The PDK used here is IHP SG13G2 with a modified .lib file: the timing, capacitance and power values were changed, while the .lef, .gds and wire RC files are unchanged. All results below are for the modified .lib, and differ from what the original PDK gives.

<file path="src/rtl/dac_interpolator_if.sv">
// Sample input stream into the DAC interpolator: signed PCM words under a
// valid/ready handshake.
interface dac_interpolator_if #(
    parameter int BW = 16
);
    logic signed [BW-1:0] s_data;
    logic                 s_valid;
    logic                 s_ready;

    modport master (
        output s_data,
        output s_valid,
        input  s_ready
    );

    modport slave (
        input  s_data,
        input  s_valid,
        output s_ready
    );
endinterface

</file>
<file path="src/rtl/dac_interpolator.sv">
// Linear-interpolating upsampler: one signed PCM sample in per OSR clocks,
// one interpolated sample out per clock, ramping from x0 towards x1.
module dac_interpolator #(
    parameter int BW       = 16,
    parameter int OSR_LOG2 = 5
) (
    input  logic                 clk,
    input  logic                 rst_n,
    input  logic                 ena,
    dac_interpolator_if.slave    s,
    output logic signed [BW-1:0] interp_o,
    output logic                 interp_valid_o,
    output logic                 underrun_o
);

    localparam int AW = BW + OSR_LOG2 + 1;
    localparam logic [OSR_LOG2-1:0] PHASE_LAST = '1;

    typedef enum logic [1:0] {
        IDLE,
        PRIME,
        RUN
    } state_t;

    state_t               state;
    logic signed [BW-1:0] x0;
    logic signed [BW-1:0] x1;
    logic signed [BW-1:0] pend;
    logic                 pend_full;
    logic signed [BW:0]   step;
    logic signed [AW-1:0] acc;
    logic [OSR_LOG2-1:0]  phase;
    logic                 accept;

    // Sample value placed at the start of a period, in accumulator units.
    function automatic logic signed [AW-1:0] scale(input logic signed [BW-1:0] x);
        return AW'(x) <<< OSR_LOG2;
    endfunction

    function automatic logic signed [BW:0] diff(input logic signed [BW-1:0] a,
                                                input logic signed [BW-1:0] b);
        return (BW + 1)'(a) - (BW + 1)'(b);
    endfunction

    // NOTE: rst_n gates ready directly because pend_full alone would read 0 during reset.
    assign s.s_ready = rst_n & ena & ~pend_full;
    assign accept    = s.s_valid & s.s_ready;

    always_ff @(posedge clk or negedge rst_n) begin
        // NOTE: the datapath is reset as well so interp_o drops to 0 the instant rst_n falls.
        if (!rst_n) begin
            state          <= IDLE;
            x0             <= '0;
            x1             <= '0;
            pend           <= '0;
            pend_full      <= 1'b0;
            step           <= '0;
            acc            <= '0;
            phase          <= '0;
            interp_o       <= '0;
            interp_valid_o <= 1'b0;
            underrun_o     <= 1'b0;
        end else begin
            underrun_o <= 1'b0;
            if (!ena) begin
                interp_valid_o <= 1'b0;
            end else begin
                // Accept and consume never coincide: ready is low whenever pend is full.
                if (accept) begin
                    pend      <= s.s_data;
                    pend_full <= 1'b1;
                end
                case (state)
                    IDLE: begin
                        if (pend_full) begin
                            x0        <= pend;
                            pend_full <= 1'b0;
                            state     <= PRIME;
                        end
                    end
                    PRIME: begin
                        if (pend_full) begin
                            x1        <= pend;
                            pend_full <= 1'b0;
                            acc       <= scale(x0);
                            step      <= diff(pend, x0);
                            phase     <= '0;
                            state     <= RUN;
                        end
                    end
                    RUN: begin
                        interp_o       <= BW'(acc >>> OSR_LOG2);
                        interp_valid_o <= 1'b1;
                        if (phase != PHASE_LAST) begin
                            acc   <= acc + AW'(step);
                            phase <= phase + 1'b1;
                        end else begin
                            x0    <= x1;
                            acc   <= scale(x1);
                            phase <= '0;
                            if (pend_full) begin
                                x1        <= pend;
                                pend_full <= 1'b0;
                                step      <= diff(pend, x1);
                            end else begin
                                // Starved: flat-line on x1 until input resumes.
                                step       <= '0;
                                underrun_o <= 1'b1;
                            end
                        end
                    end
                    default: state <= IDLE;
                endcase
            end
        end
    end

endmodule

</file>
<file path="src/flat_wrapper.sv">
// flat-port wrapper written by rule: the top's interface ports become plain ports
module dac_interpolator_flat 
#(
    parameter int BW       = 16,
    parameter int OSR_LOG2 = 5
)
  (clk, rst_n, ena, interp_o, interp_valid_o, underrun_o, s_s_data, s_s_valid, s_s_ready);
  dac_interpolator_if #(.BW(BW)) s_i ();
  input  logic clk;
  input  logic rst_n;
  input  logic ena;
  output logic signed [BW-1:0] interp_o;
  output logic interp_valid_o;
  output logic underrun_o;
  input wire logic [$bits(s_i.s_data)-1:0] s_s_data;
  input wire logic [$bits(s_i.s_valid)-1:0] s_s_valid;
  output wire logic [$bits(s_i.s_ready)-1:0] s_s_ready;
  assign s_i.s_data = s_s_data;
  assign s_i.s_valid = s_s_valid;
  assign s_s_ready = s_i.s_ready;
  dac_interpolator #(.BW(BW), .OSR_LOG2(OSR_LOG2)) u_core (.clk(clk), .rst_n(rst_n), .ena(ena), .s(s_i), .interp_o(interp_o), .interp_valid_o(interp_valid_o), .underrun_o(underrun_o));
endmodule
</file>
<file path="config.mk">
export PLATFORM = ihp-sg13g2
export DESIGN_NAME = dac_interpolator_flat
export DESIGN_NICKNAME = d
export VERILOG_FILES = /design/src/rtl/dac_interpolator_if.sv /design/src/rtl/dac_interpolator.sv /design/src/flat_wrapper.sv
export SDC_FILE = /design/constraint.sdc
export NUM_CORES = 1
export LEC_CHECK = 0
export ABC_AREA = 0
export ABC_CLOCK_PERIOD_IN_PS = 2100
export BUFFER_PORTS_ARGS = -buffer_cell sg13g2_buf_2
export CAP_MARGIN = 20
export CORE_MARGIN = 20
export CORE_UTILIZATION = 45
export CTS_BUF_LIST = sg13g2_buf_4 sg13g2_buf_8 sg13g2_buf_16
export DETAILED_ROUTE_END_ITERATION = 8
export LIB_FILES = /design/modified/sg13g2_stdcell_typ_1p20V_25C.lib
export PLACE_DENSITY_LB_ADDON = 0.2
export SLEW_MARGIN = 20
export SYNTH_ARGS = -nofsm -noshare
export SYNTH_HDL_FRONTEND = slang
export SYNTH_SLANG_ARGS = --single-unit
</file>
<file path="constraint.sdc">
create_clock -name clk -period 2.1 [get_ports clk]
set_input_delay 0.105 -clock clk [delete_from_list [all_inputs] [get_ports clk]]
set_output_delay 0.105 -clock clk [all_outputs]
set_load 0.01 [all_outputs]
</file>
<file path="ihp-sg13g2_excerpts/config.mk">
# Excerpt of ihp-sg13g2/config.mk
# The design's config.mk overrides what is set with ?=.
export DONT_USE_CELLS += \
sg13g2_lgcp_1 \
sg13g2_sighold \
sg13g2_slgcp_1 \
sg13g2_dfrbp_2
export MIN_ROUTING_LAYER    ?= Metal2
export MAX_ROUTING_LAYER    ?= Metal5
</file>
<file path="ihp-sg13g2_excerpts/tech.lef">
# Excerpt of ihp-sg13g2/lef/sg13g2_tech.lef
LAYER Metal1
  TYPE ROUTING ;
  DIRECTION HORIZONTAL ;
  PITCH 0.42 ;
  WIDTH 0.16 ;
END Metal1
LAYER Metal2
  TYPE ROUTING ;
  DIRECTION VERTICAL ;
  PITCH 0.48 ;
  WIDTH 0.20 ;
END Metal2
LAYER Metal3
  TYPE ROUTING ;
  DIRECTION HORIZONTAL ;
  PITCH 0.42 ;
  WIDTH 0.20 ;
END Metal3
LAYER Metal4
  TYPE ROUTING ;
  DIRECTION VERTICAL ;
  PITCH 0.48 ;
  WIDTH 0.20 ;
END Metal4
LAYER Metal5
  TYPE ROUTING ;
  DIRECTION HORIZONTAL ;
  PITCH 0.42 ;
  WIDTH 0.20 ;
END Metal5
# Excerpt of ihp-sg13g2/lef/sg13g2_stdcell.lef
SITE CoreSite
  CLASS CORE ;
  SIZE 0.48 BY 3.78 ;
END CoreSite
</file>
<file path="ihp-sg13g2_excerpts/setRC.tcl">
# Excerpt of ihp-sg13g2/setRC.tcl
# Resistance in kohm and capacitance in pF, per um of wire. Final timing uses extracted values instead.
set_layer_rc -layer Metal2 -resistance 2.53519E-03 -capacitance 1.69121E-04
set_layer_rc -layer Metal3 -resistance 1.54329E-03 -capacitance 1.82832E-04
set_layer_rc -layer Metal4 -resistance 6.31424E-04 -capacitance 1.66454E-04
set_layer_rc -layer Metal5 -resistance 6.84051E-04 -capacitance 8.57431E-05
set_wire_rc -signal -resistance 2.07259E-03 -capacitance 1.73072E-04
set_wire_rc -clock -resistance 2.48603E-03 -capacitance 1.44812E-04
</file>
<file path="ihp-sg13g2_excerpts/modified/cells.lib">
/* modified .lib (not the original values) */
/* Excerpt of the modified library that the flow read. Cells: for some kinds of gate, the type with
   the most instances after synthesis (run 1). It also covers part of the worst setup path after
   layout (run 1). Delay tables are given for some arcs of that path, cut to the rows and columns
   near its slews and loads. Of an arc's conditions, only those that set its delay on the path are
   kept. Further tables are examples, with their first few index points only. Other cells,
   attributes and tables are omitted. */
/* /design/modified/sg13g2_stdcell_typ_1p20V_25C.lib (modified) */
library (sg13g2_stdcell_typ_1p20V_25C) {
  delay_model : table_lookup;
  capacitive_load_unit (1,pf);
  leakage_power_unit : "1pW";
  time_unit : "1ns";
  voltage_unit : "1V";
  input_threshold_pct_fall : 50;
  input_threshold_pct_rise : 50;
  nom_voltage : 1.2;
  output_threshold_pct_fall : 50;
  output_threshold_pct_rise : 50;
  slew_lower_threshold_pct_fall : 20;
  slew_lower_threshold_pct_rise : 20;
  slew_upper_threshold_pct_fall : 80;
  slew_upper_threshold_pct_rise : 80;
  power_lut_template (POWER_7x7ds1) {
    variable_1 : input_transition_time;
    variable_2 : total_output_net_capacitance;
  }
  lu_table_template (TIMING_DELAY_7x7ds1) {
    variable_1 : input_net_transition;
    variable_2 : total_output_net_capacitance;
  }
  power_lut_template (passive_POWER_7x1ds1) {
    variable_1 : input_transition_time;
  }
  cell (sg13g2_a21oi_1) {
    area : 9.072;
    cell_leakage_power : 146.531;
    pin (Y) {
      direction : "output";
      function : "!((A1*A2)+B1)";
    }
    pin (A1) {
      direction : "input";
      capacitance : 0.00313448;
    }
    pin (A2) {
      direction : "input";
      capacitance : 0.00317147;
    }
    pin (B1) {
      direction : "input";
      capacitance : 0.00299342;
    }
  }
  cell (sg13g2_a221oi_1) {
    area : 14.5152;
    pin (Y) {
      direction : "output";
      function : "!((A1*A2)+(B1*B2)+C1)";
      timing () {
        related_pin : "A2";
        timing_sense : negative_unate;
        timing_type : combinational;
        when : "(A1 * B1 * !B2 * !C1)";
        cell_rise (TIMING_DELAY_7x7ds1) {
          index_1 ("0.0186, 0.0966");
          index_2 ("0.001, 0.0234");
          values ( \
            "0.104386, 0.280086", \
            "0.131021, 0.307827" \
          );
        }
      }
    }
    pin (A1) {
      direction : "input";
      capacitance : 0.00308521;
    }
    pin (A2) {
      direction : "input";
      capacitance : 0.00312257;
    }
    pin (B1) {
      direction : "input";
      capacitance : 0.00304151;
    }
    pin (B2) {
      direction : "input";
      capacitance : 0.00314141;
    }
    pin (C1) {
      direction : "input";
      capacitance : 0.00297014;
    }
  }
  cell (sg13g2_and2_1) {
    area : 9.072;
    cell_leakage_power : 309.623;
    pin (X) {
      direction : "output";
      function : "(A*B)";
    }
    pin (A) {
      direction : "input";
      capacitance : 0.00244086;
    }
    pin (B) {
      direction : "input";
      capacitance : 0.00243468;
    }
  }
  cell (sg13g2_and3_1) {
    area : 12.7008;
    pin (X) {
      direction : "output";
      function : "(A*B*C)";
      timing () {
        related_pin : "B";
        timing_sense : positive_unate;
        timing_type : combinational;
        cell_rise (TIMING_DELAY_7x7ds1) {
          index_1 ("0.0966, 0.174, 0.3294");
          index_2 ("0.001, 0.0234, 0.039");
          values ( \
            "0.110314, 0.175074, 0.212594", \
            "0.129673, 0.195848, 0.233453", \
            "0.158548, 0.227368, 0.264888" \
          );
        }
      }
    }
    pin (A) {
      direction : "input";
      capacitance : 0.00243429;
    }
    pin (B) {
      direction : "input";
      capacitance : 0.00241383;
    }
    pin (C) {
      direction : "input";
      capacitance : 0.00242158;
    }
  }
  cell (sg13g2_buf_1) {
    area : 7.2576;
    cell_leakage_power : 188.642;
    pin (X) {
      direction : "output";
      function : "A";
    }
    pin (A) {
      direction : "input";
      capacitance : 0.00251236;
    }
  }
  cell (sg13g2_buf_2) {
    area : 9.072;
    pin (X) {
      direction : "output";
      function : "A";
      timing () {
        related_pin : "A";
        timing_sense : positive_unate;
        timing_type : combinational;
        cell_fall (TIMING_DELAY_7x7ds1) {
          index_1 ("0.0186, 0.0966");
          index_2 ("0.001, 0.0468");
          values ( \
            "0.0531115, 0.106634", \
            "0.084676, 0.13933" \
          );
        }
      }
    }
    pin (A) {
      direction : "input";
      capacitance : 0.00290738;
    }
  }
  cell (sg13g2_dfrbpq_1) {
    area : 48.9888;
    cell_leakage_power : 1271.18;
    pin (Q) {
      direction : "output";
      function : "IQ";
      timing () {
        related_pin : "CLK";
        timing_sense : non_unate;
        timing_type : rising_edge;
        cell_rise (TIMING_DELAY_7x7ds1) {
          index_1 ("0.0186, 0.0966");
          index_2 ("0.0234, 0.039, 0.0648");
          values ( \
            "0.192754, 0.230439, 0.292966", \
            "0.225941, 0.263727, 0.325942" \
          );
        }
      }
    }
    pin (CLK) {
      direction : "input";
      capacitance : 0.00301895;
      internal_power () {
        rise_power (passive_POWER_7x1ds1) {
          index_1 ("0.0186, 0.0966");
          values ( \
            "0.00695948, 0.00671611" \
          );
        }
      }
    }
    pin (D) {
      direction : "input";
      capacitance : 0.00154739;
    }
    pin (RESET_B) {
      direction : "input";
      capacitance : 0.00554446;
    }
    ff (IQ,IQN) {
      clear : "RESET_B'";
      clocked_on : "CLK";
      next_state : "D";
    }
  }
  cell (sg13g2_inv_1) {
    area : 5.4432;
    cell_leakage_power : 169.479;
    pin (Y) {
      direction : "output";
      function : "!(A)";
      timing () {
        related_pin : "A";
        timing_sense : negative_unate;
        timing_type : combinational;
        cell_rise (TIMING_DELAY_7x7ds1) {
          index_1 ("0.0186, 0.0966, 0.174");
          index_2 ("0.001, 0.0234, 0.039");
          values ( \
            "0.0226212, 0.0933866, 0.140951", \
            "0.0438167, 0.140117, 0.189576", \
            "0.0544052, 0.177133, 0.232361" \
          );
        }
      }
    }
    pin (A) {
      direction : "input";
      capacitance : 0.00369901;
    }
  }
  cell (sg13g2_mux2_1) {
    area : 18.144;
    cell_leakage_power : 564.116;
    pin (X) {
      direction : "output";
      function : "(!S*A0)+(S*A1)";
      timing () {
        related_pin : "A0";
        timing_sense : positive_unate;
        timing_type : combinational;
        cell_rise (TIMING_DELAY_7x7ds1) {
          index_1 ("0.0186, 0.0966, 0.174");
          index_2 ("0.001, 0.0234, 0.039");
          values ( \
            "0.0544337, 0.103091, 0.133675", \
            "0.0789026, 0.127789, 0.15844", \
            "0.0955535, 0.145055, 0.175805" \
          );
        }
      }
    }
    pin (A0) {
      direction : "input";
      capacitance : 0.00350349;
    }
    pin (A1) {
      direction : "input";
      capacitance : 0.00363461;
    }
    pin (S) {
      direction : "input";
      capacitance : 0.00636339;
    }
  }
  cell (sg13g2_nand2_1) {
    area : 7.2576;
    cell_leakage_power : 126.743;
    pin (Y) {
      direction : "output";
      function : "!(A*B)";
      internal_power () {
        related_pin : "B";
        rise_power (POWER_7x7ds1) {
          index_1 ("0.0186, 0.0966");
          index_2 ("0.001, 0.0234");
          values ( \
            "0.00126598, 0.00136173", \
            "0.00116697, 0.00127338" \
          );
        }
      }
    }
    pin (A) {
      direction : "input";
      capacitance : 0.0026262;
    }
    pin (B) {
      direction : "input";
      capacitance : 0.00271009;
    }
  }
  cell (sg13g2_nand2b_1) {
    area : 9.072;
    pin (Y) {
      direction : "output";
      function : "!(!A_N*B)";
      timing () {
        related_pin : "A_N";
        timing_sense : positive_unate;
        timing_type : combinational;
        cell_rise (TIMING_DELAY_7x7ds1) {
          index_1 ("0.0966, 0.174, 0.3294");
          index_2 ("0.001, 0.0234, 0.039");
          values ( \
            "0.0999661, 0.177237, 0.228376", \
            "0.124576, 0.202554, 0.253612", \
            "0.159252, 0.239851, 0.290806" \
          );
        }
      }
    }
    pin (A_N) {
      direction : "input";
      capacitance : 0.00204038;
    }
    pin (B) {
      direction : "input";
      capacitance : 0.00275309;
    }
  }
  cell (sg13g2_nor2_1) {
    area : 7.2576;
    cell_leakage_power : 145.116;
    pin (Y) {
      direction : "output";
      function : "!(A+B)";
    }
    pin (A) {
      direction : "input";
      capacitance : 0.0040441;
    }
    pin (B) {
      direction : "input";
      capacitance : 0.00388235;
    }
  }
  cell (sg13g2_nor4_1) {
    area : 10.8864;
    pin (Y) {
      direction : "output";
      function : "!(A+B+C+D)";
      timing () {
        related_pin : "D";
        timing_sense : negative_unate;
        timing_type : combinational;
        cell_rise (TIMING_DELAY_7x7ds1) {
          index_1 ("0.174, 0.3294");
          index_2 ("0.001, 0.0234");
          values ( \
            "0.0883475, 0.302812", \
            "0.109516, 0.347219" \
          );
        }
      }
    }
    pin (A) {
      direction : "input";
      capacitance : 0.00397238;
    }
    pin (B) {
      direction : "input";
      capacitance : 0.00399399;
    }
    pin (C) {
      direction : "input";
      capacitance : 0.0039532;
    }
    pin (D) {
      direction : "input";
      capacitance : 0.00376734;
    }
  }
  cell (sg13g2_o21ai_1) {
    area : 9.072;
    cell_leakage_power : 244.415;
    pin (Y) {
      direction : "output";
      function : "!((A1+A2)*B1)";
      timing () {
        related_pin : "A1";
        timing_sense : negative_unate;
        timing_type : combinational;
        cell_rise (TIMING_DELAY_7x7ds1) {
          index_1 ("0.0186, 0.0966");
          index_2 ("0.001, 0.0234");
          values ( \
            "0.0588205, 0.196792", \
            "0.0839065, 0.225308" \
          );
        }
      }
      internal_power () {
        related_pin : "B1";
        rise_power (POWER_7x7ds1) {
          index_1 ("0.0186, 0.0966, 0.174");
          index_2 ("0.001, 0.0234, 0.039");
          values ( \
            "0.000932116, 0.00121478, 0.00121058", \
            "0.000847703, 0.00108487, 0.00110632", \
            "0.000929313, 0.00100525, 0.0010803" \
          );
        }
      }
    }
    pin (A1) {
      direction : "input";
      capacitance : 0.0032704;
    }
    pin (A2) {
      direction : "input";
      capacitance : 0.00324038;
    }
    pin (B1) {
      direction : "input";
      capacitance : 0.00311334;
    }
  }
  cell (sg13g2_or2_1) {
    area : 9.072;
    cell_leakage_power : 162.002;
    pin (X) {
      direction : "output";
      function : "(A+B)";
    }
    pin (A) {
      direction : "input";
      capacitance : 0.00264156;
    }
    pin (B) {
      direction : "input";
      capacitance : 0.00245792;
    }
  }
  cell (sg13g2_or4_2) {
    area : 16.3296;
    pin (X) {
      direction : "output";
      function : "(A+B+C+D)";
      timing () {
        related_pin : "B";
        timing_sense : positive_unate;
        timing_type : combinational;
        cell_fall (TIMING_DELAY_7x7ds1) {
          index_1 ("0.0186, 0.0966");
          index_2 ("0.001, 0.0468");
          values ( \
            "0.208586, 0.305579", \
            "0.232996, 0.329928" \
          );
        }
      }
    }
    pin (A) {
      direction : "input";
      capacitance : 0.00274767;
    }
    pin (B) {
      direction : "input";
      capacitance : 0.00266979;
    }
    pin (C) {
      direction : "input";
      capacitance : 0.00263595;
    }
    pin (D) {
      direction : "input";
      capacitance : 0.00254452;
    }
  }
  cell (sg13g2_xnor2_1) {
    area : 14.5152;
    cell_leakage_power : 362.267;
    pin (Y) {
      direction : "output";
      function : "!(A^B)";
      timing () {
        related_pin : "A";
        timing_sense : positive_unate;
        timing_type : combinational;
        when : "B";
        cell_fall (TIMING_DELAY_7x7ds1) {
          index_1 ("0.0186, 0.0966, 0.174");
          index_2 ("0.001, 0.0234, 0.039");
          values ( \
            "0.0548186, 0.129322, 0.178815", \
            "0.0821852, 0.156844, 0.206452", \
            "0.100234, 0.175261, 0.224815" \
          );
        }
      }
    }
    pin (A) {
      direction : "input";
      capacitance : 0.00719589;
    }
    pin (B) {
      direction : "input";
      capacitance : 0.00651304;
    }
  }
}
</file>
(results with the modified .lib)
; ---- Use of the excerpt's cells after synthesis (run 1)
[synth_cells_by_type]
columns = lib_cell, n, total_area_um2
row1 = o21ai_1, 122, 1106.8
row2 = nand2_1, 114, 827.4
row3 = dfrbpq_1, 112, 5486.7
row4 = nor2_1, 75, 544.3
row5 = buf_1, 66, 479.0
row6 = a21oi_1, 65, 589.7
row7 = xnor2_1, 51, 740.3
row8 = inv_1, 39, 212.3
row9 = nand2b_1, 36, 326.6
row10 = mux2_1, 35, 635.0
row11 = and2_1, 18, 163.3
row12 = a221oi_1, 16, 232.2
row13 = or2_1, 11, 99.8
row14 = buf_2, 7, 63.5
row15 = and3_1, 5, 63.5
row16 = nor4_1, 2, 21.8
row17 = or4_2, 1, 16.3
row18 = types not in the excerpt (18), 167, 1918.5
row19 = all cells, 942, 13527.1

; ---- Cell delays on the worst setup path of the routed design (run 1)
; Loads are pin plus wire capacitance. Wire resistance can move a delay away from a plain table lookup.
[layout_path_start]
path_type = register to register
launch_clk_at_ns = 0.2639
[layout_path_arcs]
columns = lib_cell, pins, edge_in_out, input_wire_delay_ns, input_transition_ns, fanout, output_load_pF, cell_delay_ns
row1 = dfrbpq_1, CLK to Q, rise to rise, 0.0000, 0.0261, 7, 0.0316, 0.2154
row2 = nand2b_1, A_N to Y, rise to rise, 0.0003, 0.1162, 3, 0.0140, 0.1511
row3 = nand3_1, B to Y, rise to fall, 0.0002, 0.0906, 3, 0.0166, 0.2066
row4 = nor4_1, D to Y, fall to rise, 0.0003, 0.1936, 1, 0.0046, 0.1259
row5 = or4_1, B to X, rise to rise, 0.0000, 0.1206, 2, 0.0089, 0.1299
row6 = a221oi_1, C1 to Y, rise to fall, 0.0001, 0.0450, 1, 0.0036, 0.0357
row7 = buf_2, A to X, fall to fall, 0.0000, 0.0661, 4, 0.0239, 0.0992
row8 = buf_1, A to X, fall to fall, 0.0004, 0.0429, 2, 0.0098, 0.0738
row9 = o21ai_1, A1 to Y, fall to rise, 0.0001, 0.0345, 1, 0.0054, 0.0912
row10 = and3_1, B to X, rise to rise, 0.0000, 0.0972, 3, 0.0153, 0.1516
row11 = a221oi_1, B2 to Y, rise to fall, 0.0002, 0.0665, 1, 0.0045, 0.0737
row12 = or4_2, B to X, fall to fall, 0.0000, 0.0718, 3, 0.0167, 0.2583
row13 = xnor2_1, A to Y, fall to fall, 0.0003, 0.0668, 1, 0.0039, 0.0814
row14 = a221oi_1, A2 to Y, fall to rise, 0.0000, 0.0358, 1, 0.0043, 0.1359
row15 = a21oi_1, B1 to Y, rise to fall, 0.0000, 0.1073, 1, 0.0028, 0.0457
[layout_path_end]
t_arrival_ns = 2.1414
t_required_ns = 2.2754
slack_ns = 0.1340

(results with the modified .lib)
==> results of run 1 <==
==> cell type report <==
class	instances	area share
clock buffers	17	0.0503
multi-input cells	712	0.482
inverters	39	0.0143
flip-flops and latches	112	0.369
repair buffers	142	0.0850
==> power by group through the flow <==
| stage | combinational, mW | sequential [mW] | clock [mW] |
|---|---|---|---|
| 2_1_floorplan | 2.55 | 2.72 | 0 |
| 3_3_place_gp | 2.95 | 3.10 | 0 |
| 3_5_place_dp | 2.97 | 3.12 | 0 |
| 4_1_cts | 3.01 | 3.10 | 1.68 |
| 5_1_grt | 3.40 | 3.20 | 1.76 |
| 6_report | 3.00 | 3.09 | 1.65 |
==> cell families (layout without fill, tap and decap cells) <==
family	count (synthesis)	after routing	synth area share
flip-flops	112	112	0.406
AND/OR/NAND/NOR	351	351	0.217
AO/OA/AOI/OAI	250	250	0.183
XOR/XNOR	73	73	0.0783
multiplexers	38	38	0.0514
buffers and inverters	118	198	0.0642
==> state kept, by name, summed over array words and instances (netlist names) <==
register	cells
u_core.step	17
u_core.underrun_o	1
u_core.x1	16
u_core.state	2
u_core.interp_o	16
u_core.pend_full	1
u_core.pend	16
u_core.x0	16
u_core.acc	21
u_core.interp_valid_o	1
u_core.phase	5
==> repair_timing <==
action	CTS	global route
hold buffers	17	0
setup buffers	0	3
endpoints found under the hold margin	17	0
endpoints found under the setup margin	0	4
==> synthesized netlist by cell type <==
| cell | instances |
|---|---|
| xor2_1 | 22 |
| xnor2_1 | 51 |
| buf_4 | 3 |
| or4_1 | 2 |
| nand2b_2 | 2 |
| nand2_1 | 114 |
| nor4_1 | 2 |
| or2_2 | 1 |
| a21o_1 | 16 |
| o21ai_1 | 122 |
| dfrbpq_1 | 112 |
| nand3_1 | 17 |
| nor3_2 | 1 |
| nand3b_1 | 4 |
| buf_2 | 7 |
| a21oi_2 | 2 |
| mux2_2 | 3 |
| buf_8 | 3 |
| and4_1 | 1 |
| and3_1 | 5 |
| nand4_1 | 7 |
| inv_1 | 39 |
| a221oi_1 | 16 |
| mux2_1 | 35 |
| nor2_1 | 75 |
| or4_2 | 1 |
| nor3_1 | 27 |
| and2_1 | 18 |
| or3_1 | 2 |
| a22oi_1 | 29 |
| nand2b_1 | 36 |
| or2_1 | 11 |
| nor2b_1 | 25 |
| buf_1 | 66 |
| a21oi_1 | 65 |
==> cells in the final DEF, fill, tap and decap left out, types with 3 or more instances in the layout <==
master         count
a21o_1            16
nand3_1           17
or2_1             11
mux2_2             3
nand2_1          114
nand3b_1           4
a21oi_1           65
buf_1             84
nor2_1            75
a221oi_1          16
and2_1            18
a22oi_1           29
dlygate4sd3_1     17
nand4_1            7
buf_2             40
and3_1             5
xnor2_1           51
nor2b_1           25
dfrbpq_1         112
buf_16            16
nand2b_1          36
inv_1             39
nor3_1            27
mux2_1            35
o21ai_1          122
xor2_1            22
==> final timing paths <==
kind / to / cells after the start
max: u_core.step[15] / 14
min: u_core.interp_o[13] / 1
max reg2reg: u_core.step[15] / 14
min reg2reg: u_core.interp_o[11] / 2
max in group asynchronous: u_core.interp_o[1] / 5
min in group clk: u_core.pend[15] / 3
==> stage by stage <==
step                setup WS [ns]  utilization  hold WS, ns  total power [mW]  area [um^2]
floorplan                   0.314            -        0.189              5.27        13500
global placement            0.133        0.471        0.245              6.05        13800
detailed placement         0.0705        0.471        0.247              6.09        13800
CTS                        0.0692        0.506       0.0360              7.79        14900
global route               0.0249        0.506       0.0219              8.35        14900
finish                      0.134        0.506       0.0470              7.74        14900
==> worst register-to-register path: stages, from the launching register on <==
cell	delay, ns
dfrbpq_1	0.22
nand2b_1	0.15
nand3_1	0.21
nor4_1	0.13
or4_1	0.13
a221oi_1	0.04
buf_2	0.10
buf_1	0.07
o21ai_1	0.09
and3_1	0.15
a221oi_1	0.07
or4_2	0.26
xnor2_1	0.08
a221oi_1	0.14
a21oi_1	0.05
==> layer usage <==
layer	vias up	part of all wire
Metal1	3435	-
Metal2	2894	0.49
Metal3	88	0.49
Metal4	2	0.020
Metal5	-	0.00046
==> metrics.txt, run 1 <==
Cell Pwr Density=520 nW/um^2; Die Y=213 um; # Taps=0; Final Skew=0.0200 ns; combinational share of power=0.388; drt total wl=26000 um; Die Span X=213 um; HP Class=input port to asynchronous set/reset pin; Arr. time, crit path=2.14 ns; DRT iter0 DRCs=256; Max-slew headroom=0.867; Cell Count, Final, Fillers Out=1022; GR Metal3 Demand/Resource=0.138; Antenna Cells=0; core footprint=29400 um^2; wire length per cell=25.4 um; area fraction of the dominant cell type after synthesis=0.406; I/O pin count=39; Metal2 WL=12700 um; Layout area overhead=10.0%; Yosys reg bits=112; Worst Tran Pin Value=0.333 ns; P_sw=3.19 mW; Net Sw Frac=0.412; Synth area leader=dfrbpq_1; CP max stage delay=0.26 ns; Max Buffers Root-to-Sink=2; Reg power frac=0.399; num rows=45; Via density=6.28; Internal=4.55 mW; Crit Reg-Reg Startpoint=u_core.pend[4]; register area=5490 um^2; Detail Route Antenna Nets=0; share of layout cells above drive strength 1=0.0665; crit-path leading delay family=simple AND/OR/NAND/NOR gates; initial antenna violation count=0; RePlAce Congestion=0.478; Critical Path, Cell by Cell=nand2b_1 > nand3_1 > nor4_1 > or4_1 > a221oi_1 > buf_2 > buf_1 > o21ai_1 > and3_1 > a221oi_1 > or4_2 > xnor2_1 > a221oi_1 > a21oi_1; max-slew violations=0; Final Net Count=1044; Multi-input gate area=7170 um^2; Hold Vio Cnt, Final=0; CTS tree=built; Inst Count DP=985; RSZ-0062 raised after global routing=no; vias=6419; first-pass detailed-route iteration total=4; first-pass GRT wire length=41200 um; Final setup viols=0; buffers and inverters on the worst path=2; R2R Setup Slk=0.13 ns; CTS Buf Count=17; Metal4 usage in global routing=0; Filler Cells Inserted=1721; synth top area cells=dfrbpq_1 41%, o21ai_1 8.2%, nand2_1 6.1%; Worst Setup SP=u_core.pend[4]; Worst path most repeated cell=a221oi_1; status=complete, but fails checks; post-synthesis cell count=942; Root Driver=buf_8; leakage power=1520 nW; max-fanout violation count=1; Clk pin slew, worst setup/hold paths=0.03 ns; Worst IR Drop VDD=24400 uV; Crit. End Element=flop; WL Metal3=12800 um; cts repair resizes=0; Post-Syn Nets=962; Remaining Overflow, GRT=0; fmax=0.509 GHz; gr busiest metal=Metal2; WL Metal4=521 um; htree depth=4; number of global-route vias before repair=6497; Clock Sinks=112; YS warnings=1; DRC errors left=0; post-synthesis sequential area ratio=0.406; port buffer count=38; failing checks=fanout limit; worst endpoint required time=2.28 ns; synthesized area per cell=14.4 um^2; die area=45500 um^2; critical path class=flop to flop; HPWL after DPL=20700 um; Crit-path slowest cell=or4_2; GR Util All Layers=0.0782; global routing usage on Metal2=0.179; Clock power frac=0.213; Starting Density=0.460; crit path time final=1.97 ns; Mapped Area=13500 um^2; Distinct cells, synth=35; CP max FO=7; Worst setup SP type=flop; Fin Setup TNS=0 ns; part of the cycle the worst path needs=0.936; largest net degree at the start of global routing=17; worst skew pair latency=0.28 ns; Max-Cap Viols=0
Note: power is estimated with default switching activity, not from simulation.
==> inputs of run 2 (changes only) <==
--- a/config.mk
+++ b/config.mk
@@ -14,7 +14,8 @@
 export CTS_BUF_LIST = sg13g2_buf_4 sg13g2_buf_8 sg13g2_buf_16
 export DETAILED_ROUTE_END_ITERATION = 8
 export LIB_FILES = /design/modified/sg13g2_stdcell_typ_1p20V_25C.lib
-export PLACE_DENSITY_LB_ADDON = 0.2
+export PLACE_DENSITY = 0.7
+export REMOVE_ABC_BUFFERS = 1
 export SLEW_MARGIN = 20
 export SYNTH_ARGS = -nofsm -noshare
 export SYNTH_HDL_FRONTEND = slang
(results with the modified .lib)
==> metrics.txt, run 2 (synthesis results as in run 1) <==
Core Util, Final=0.505; Die Span X=213 um; worst r2r dst=u_core.step[15]; # Taps=0; Place WS=0.176 ns; first-pass detailed-route iteration total=4; Antenna Cells=0; Clock Sinks=112; Worst R2R Path Depth=13; Max-Cap Viols=0; Die Y=213 um; crit path time final=1.97 ns; Worst setup SP type=flop; register with the most flip-flops=u_core.acc; port buffer count=38; Layout area overhead=9.74%; I/O pin count=39; Cell Count, Final, Fillers Out=1015; Final Skew=0.00747 ns; Total Power=7.74 mW; initial antenna violation count=0; drt total wl=25600 um; first-pass GRT wire length=40300 um; Max-slew headroom=0.845; setup ws final=0.131 ns; commonest non-fill, non-tap cell in the layout=o21ai_1; Critical Path, Cell by Cell=nor2b_1 > nand2b_1 > a221oi_1 > nand3b_1 > a221oi_1 > buf_1 > nor3_1 > or4_1 > a221oi_1 > or4_2 > xnor2_1 > a221oi_1 > a21oi_1; leakage power=1520 nW; Crit Reg-Reg Startpoint=u_core.x0[2]; Internal=4.55 mW; Max Buffers Root-to-Sink=2; RePlAce Congestion=0.487; Hold WS=0.0667 ns; fmax=0.508 GHz; wire length per cell=25.3 um; critical path class=flop to flop; CP max FO=6; DRC errors left=0; Worst Setup SP=u_core.x0[2]; Root Driver=buf_8; max reg flops=21; Reg power frac=0.401; Top Registers=u_core.acc x21, u_core.step x17; share of layout cells above drive strength 1=0.0709; Cell Pwr Density=521 nW/um^2; most frequent cells in the layout=122 x o21ai_1, 114 x nand2_1, 112 x dfrbpq_1, 75 x nor2_1, 74 x buf_1; Clock power frac=0.213; GR Util All Layers=0.0759; Clk pin slew, worst setup/hold paths=0.03 ns; DRT iter0 DRCs=315; htree depth=4; part of the cycle the worst path needs=0.938; worst skew pair latency=0.27 ns; max-fanout violation count=1; Crit. End Element=flop; Worst IR Drop VDD=10700 uV; Final setup viols=0; largest net degree at the start of global routing=17; placed inst area=13800 um^2; Worst path most repeated cell=a221oi_1; Crit-path slowest cell=or4_1; core footprint=29400 um^2; RSZ-0062 raised after global routing=no; Fin Setup TNS=0 ns; Hold Vio Cnt, Final=0; Net Sw Frac=0.412; Via density=6.35; combinational share of power=0.386; Inst Count DP=978; failing checks=fanout limit; max-slew violations=0; worst endpoint required time=2.26 ns; Worst Tran Pin Value=0.388 ns; vias=6446; P_sw=3.18 mW; num rows=45; R2R Setup Slk=0.13 ns; Remaining Overflow, GRT=0; Arr. time, crit path=2.13 ns; CP max stage delay=0.22 ns; Detail Route Antenna Nets=0; status=complete, but fails checks; die area=45500 um^2; number of global-route vias before repair=6478; CTS tree=built; CTS Buf Count=17; HP Class=input port to asynchronous set/reset pin; Final Net Count=1037; Starting Density=0.460; finished layout cell area=14800 um^2; HPWL after DPL=20000 um
run 2: cell types whose count changed in the layout (fill, tap and decap cells not counted):
cell / before / now
buf_1: 84 / 74
buf_2: 40 / 43
a21oi_1: 65 / 64
a21oi_2: 2 / 3
run 2: power groups by stage:
| stage | sequential [mW] | clock, mW | combinational (mW) |
|---|---|---|---|
| detailed placement | 3.12 | 0 | 2.93 |
| CTS | 3.11 | 1.69 | 2.97 |
| global placement | 3.10 | 0 | 2.88 |
| global route | 3.20 | 1.76 | 3.35 |
| floorplan | 3.00 | 0 | 2.09 |
| finish | 3.10 | 1.65 | 2.99 |
run 2: cell type report:
cell class,count,area [um^2]
Sequential cell,112,5490
Inverter,39,212
Clock buffer,17,749
Fill cell,1731,14500
Multi-Input combinational cell,712,7180
Timing Repair Buffer,135,1220
run 2: how the worst max path moves through the flow:
stage | endpoint | cells after the start
finish | u_core.step[15] | 13
detailed placement | u_core.step[15] | 13
CTS | u_core.step[15] | 13
floorplan | u_core.x1[1] | 6
global route | u_core.step[14] | 13
global placement | u_core.step[15] | 13
run 2: repair_timing:
item	CTS	global route
gates resized for setup	0	2
setup buffers	0	3
endpoints found under the setup margin	0	5
hold buffers	17	0
hold endpoints to repair	17	0
run 2: metal layers:
metal / up-vias / routed length (um) / track usage
Metal1: 3435 / - / -
Metal2: 2887 / 12700 / 0.176
Metal3: 118 / 12200 / 0.132
Metal4: 6 / 698 / 0
Metal5: - / 52 / 0
run 2: worst max-delay path: cells and delay by family, from the launching register on:
kind / cells / cell delay (ns)
flops: 1 / 0.21
simple gates: 6 / 0.89
xor+xnor: 1 / 0.06
buf+inv: 1 / 0.16
compound gates: 5 / 0.54
==> inputs of run 3 (changes only) <==
--- a/config.mk
+++ b/config.mk
@@ -10,11 +10,11 @@
 export BUFFER_PORTS_ARGS = -buffer_cell sg13g2_buf_2
 export CAP_MARGIN = 20
 export CORE_MARGIN = 20
-export CORE_UTILIZATION = 45
+export CORE_UTILIZATION = 55
 export CTS_BUF_LIST = sg13g2_buf_4 sg13g2_buf_8 sg13g2_buf_16
 export DETAILED_ROUTE_END_ITERATION = 8
 export LIB_FILES = /design/modified/sg13g2_stdcell_typ_1p20V_25C.lib
-export PLACE_DENSITY = 0.7
+export PLACE_DENSITY = 0.81
 export REMOVE_ABC_BUFFERS = 1
 export SLEW_MARGIN = 20
 export SYNTH_ARGS = -nofsm -noshare
(results with the modified .lib)
==> metrics.txt, run 3 (synthesis results as in run 1) <==
status=complete, but fails checks; failing checks=fanout limit; critical path class=flop to flop; Antenna Cells=0; RePlAce Congestion=0.499; Total Power=7.72 mW; Max-slew headroom=0.853; first-pass detailed-route iteration total=4; finished layout cell area=14800 um^2; Clock Sinks=112; register area=5490 um^2; Worst setup SP type=flop; Core Util, Final=0.627; Worst IR Drop VDD=9880 uV; Die Y=197 um; Filler Cells Inserted=1222; Cell Count, Final, Fillers Out=1014; Hold Vio Cnt, Final=0; Worst Tran Pin Value=0.368 ns; Worst Hold End=u_core.pend[10]; Final setup viols=0; Layout area overhead=9.62%; I/O pin count=39; DRT iter0 DRCs=410; drt total wl=24800 um; Inst Count DP=978; CTS tree=built; worst r2r dst=u_core.step[15]; leakage power=1020 nW; Crit. End Element=flop; Via density=6.42; CP max FO=5; max reg flops=21; htree depth=4; Detail Route Antenna Nets=0; max-fanout violation count=1; worst skew pair latency=0.27 ns; num rows=40; # Taps=0; Max-Cap Viols=0; port buffer count=38; Fin Setup TNS=0 ns; Arr. time, crit path=2.08 ns; Final Skew=0.00726 ns; Worst R2R Path Depth=13; CTS Buf Count=17; crit path time final=1.92 ns; number of global-route vias before repair=6373; Multi-input gate area=7180 um^2; Cell Pwr Density=520 nW/um^2; vias=6508; Max Buffers Root-to-Sink=2; register with the most flip-flops=u_core.acc; GR Util All Layers=0.0853; most frequent cells in the layout=122 x o21ai_1, 114 x nand2_1, 112 x dfrbpq_1, 75 x nor2_1, 74 x buf_1; max-slew violations=0; R2R Setup Slk=0.18 ns; core footprint=23700 um^2; Die Span X=197 um; HP Class=input port to flop; largest net degree at the start of global routing=17; Clk pin slew, worst setup/hold paths=0.03 ns; Crit Reg-Reg Startpoint=u_core.pend[0]; first-pass GRT wire length=39200 um; fmax=0.521 GHz; share of layout cells above drive strength 1=0.0700; part of the cycle the worst path needs=0.913; worst endpoint required time=2.26 ns; WL Metal3=11700 um; RSZ-0062 raised after global routing=no; die area=38700 um^2; Metal2 WL=12200 um; Final Net Count=1036; Root Driver=buf_8; placed inst area=13800 um^2; Starting Density=0.572; HPWL after DPL=19200 um; DRC errors left=0; Remaining Overflow, GRT=0; WL Metal4=855 um; commonest non-fill, non-tap cell in the layout=o21ai_1; initial antenna violation count=0; hold path depth=3; hold_sp=s_s_valid; Top Registers=u_core.acc x21, u_core.step x17; wire length per cell=24.5 um
## run 3: changes by cell type in the layout (fill, tap and decap cells not counted), sizes merged
cell  delta
buf      -1
## run 3: worst max-delay path, cell delays in order (launching register included)
cell      delay (ns)
dfrbpq_1        0.15
nand2b_2        0.14
a221oi_1        0.24
nor4_1          0.08
or4_1           0.20
a221oi_1        0.08
buf_2           0.12
nor3_1          0.04
or4_1           0.23
a221oi_1        0.15
or4_2           0.15
xnor2_1         0.06
a221oi_1        0.13
a21oi_1         0.04
## run 3: stage by stage
stage / hold slack (ns) / setup slack, ns
final: 0.102 / 0.182
after global routing: 0.0994 / 0.00313
after CTS: 0.00476 / 0.0390
after detailed placement: 0.246 / 0.0570
after global placement: 0.243 / 0.154
after floorplan: 0.187 / -0.336
## run 3: cell type report
| cell class | instances | area share |
|---|---|---|
| multi-input cells | 712 | 0.484 |
| flip-flops and latches | 112 | 0.370 |
| repair buffers | 134 | 0.0812 |
| inverters | 39 | 0.0143 |
| clock buffers | 17 | 0.0505 |
## run 3: power by group
| group | switching [mW] | internal [mW] |
|---|---|---|
| Sequential | 0.643 | 2.45 |
| Combinational | 1.89 | 1.09 |
| Clock | 0.638 | 1.00 |
| Total | 3.18 | 4.54 |
## run 3: worst max-delay path by stage
stage                    startpoint               to  slack (ns)  cells past startpoint
floorplan           u_core.state[0]     u_core.x1[1]       -0.34                      6
global placement       u_core.x0[2]  u_core.step[15]        0.15                     12
detailed placement     u_core.x0[2]  u_core.step[15]        0.06                     12
CTS                    u_core.x0[2]  u_core.step[15]        0.04                     12
global route          u_core.acc[7]   u_core.acc[19]       0.003                     12
finish               u_core.pend[0]  u_core.step[15]        0.18                     13
## run 3: what timing repair did
item | in CTS | in global routing
hold buffers | 16 | 1
hold endpoints to repair | 16 | 1
endpoints found under the setup margin | 0 | 6
gates resized for setup | 0 | 1
setup buffers | 0 | 2
## run 3: per-layer routing
layer,part of all wire,GRT usage,up-vias
Metal5,0.0017,0,-
Metal4,0.034,0.000801,2
Metal3,0.47,0.146,166
Metal2,0.49,0.200,2926
Metal1,-,-,3414
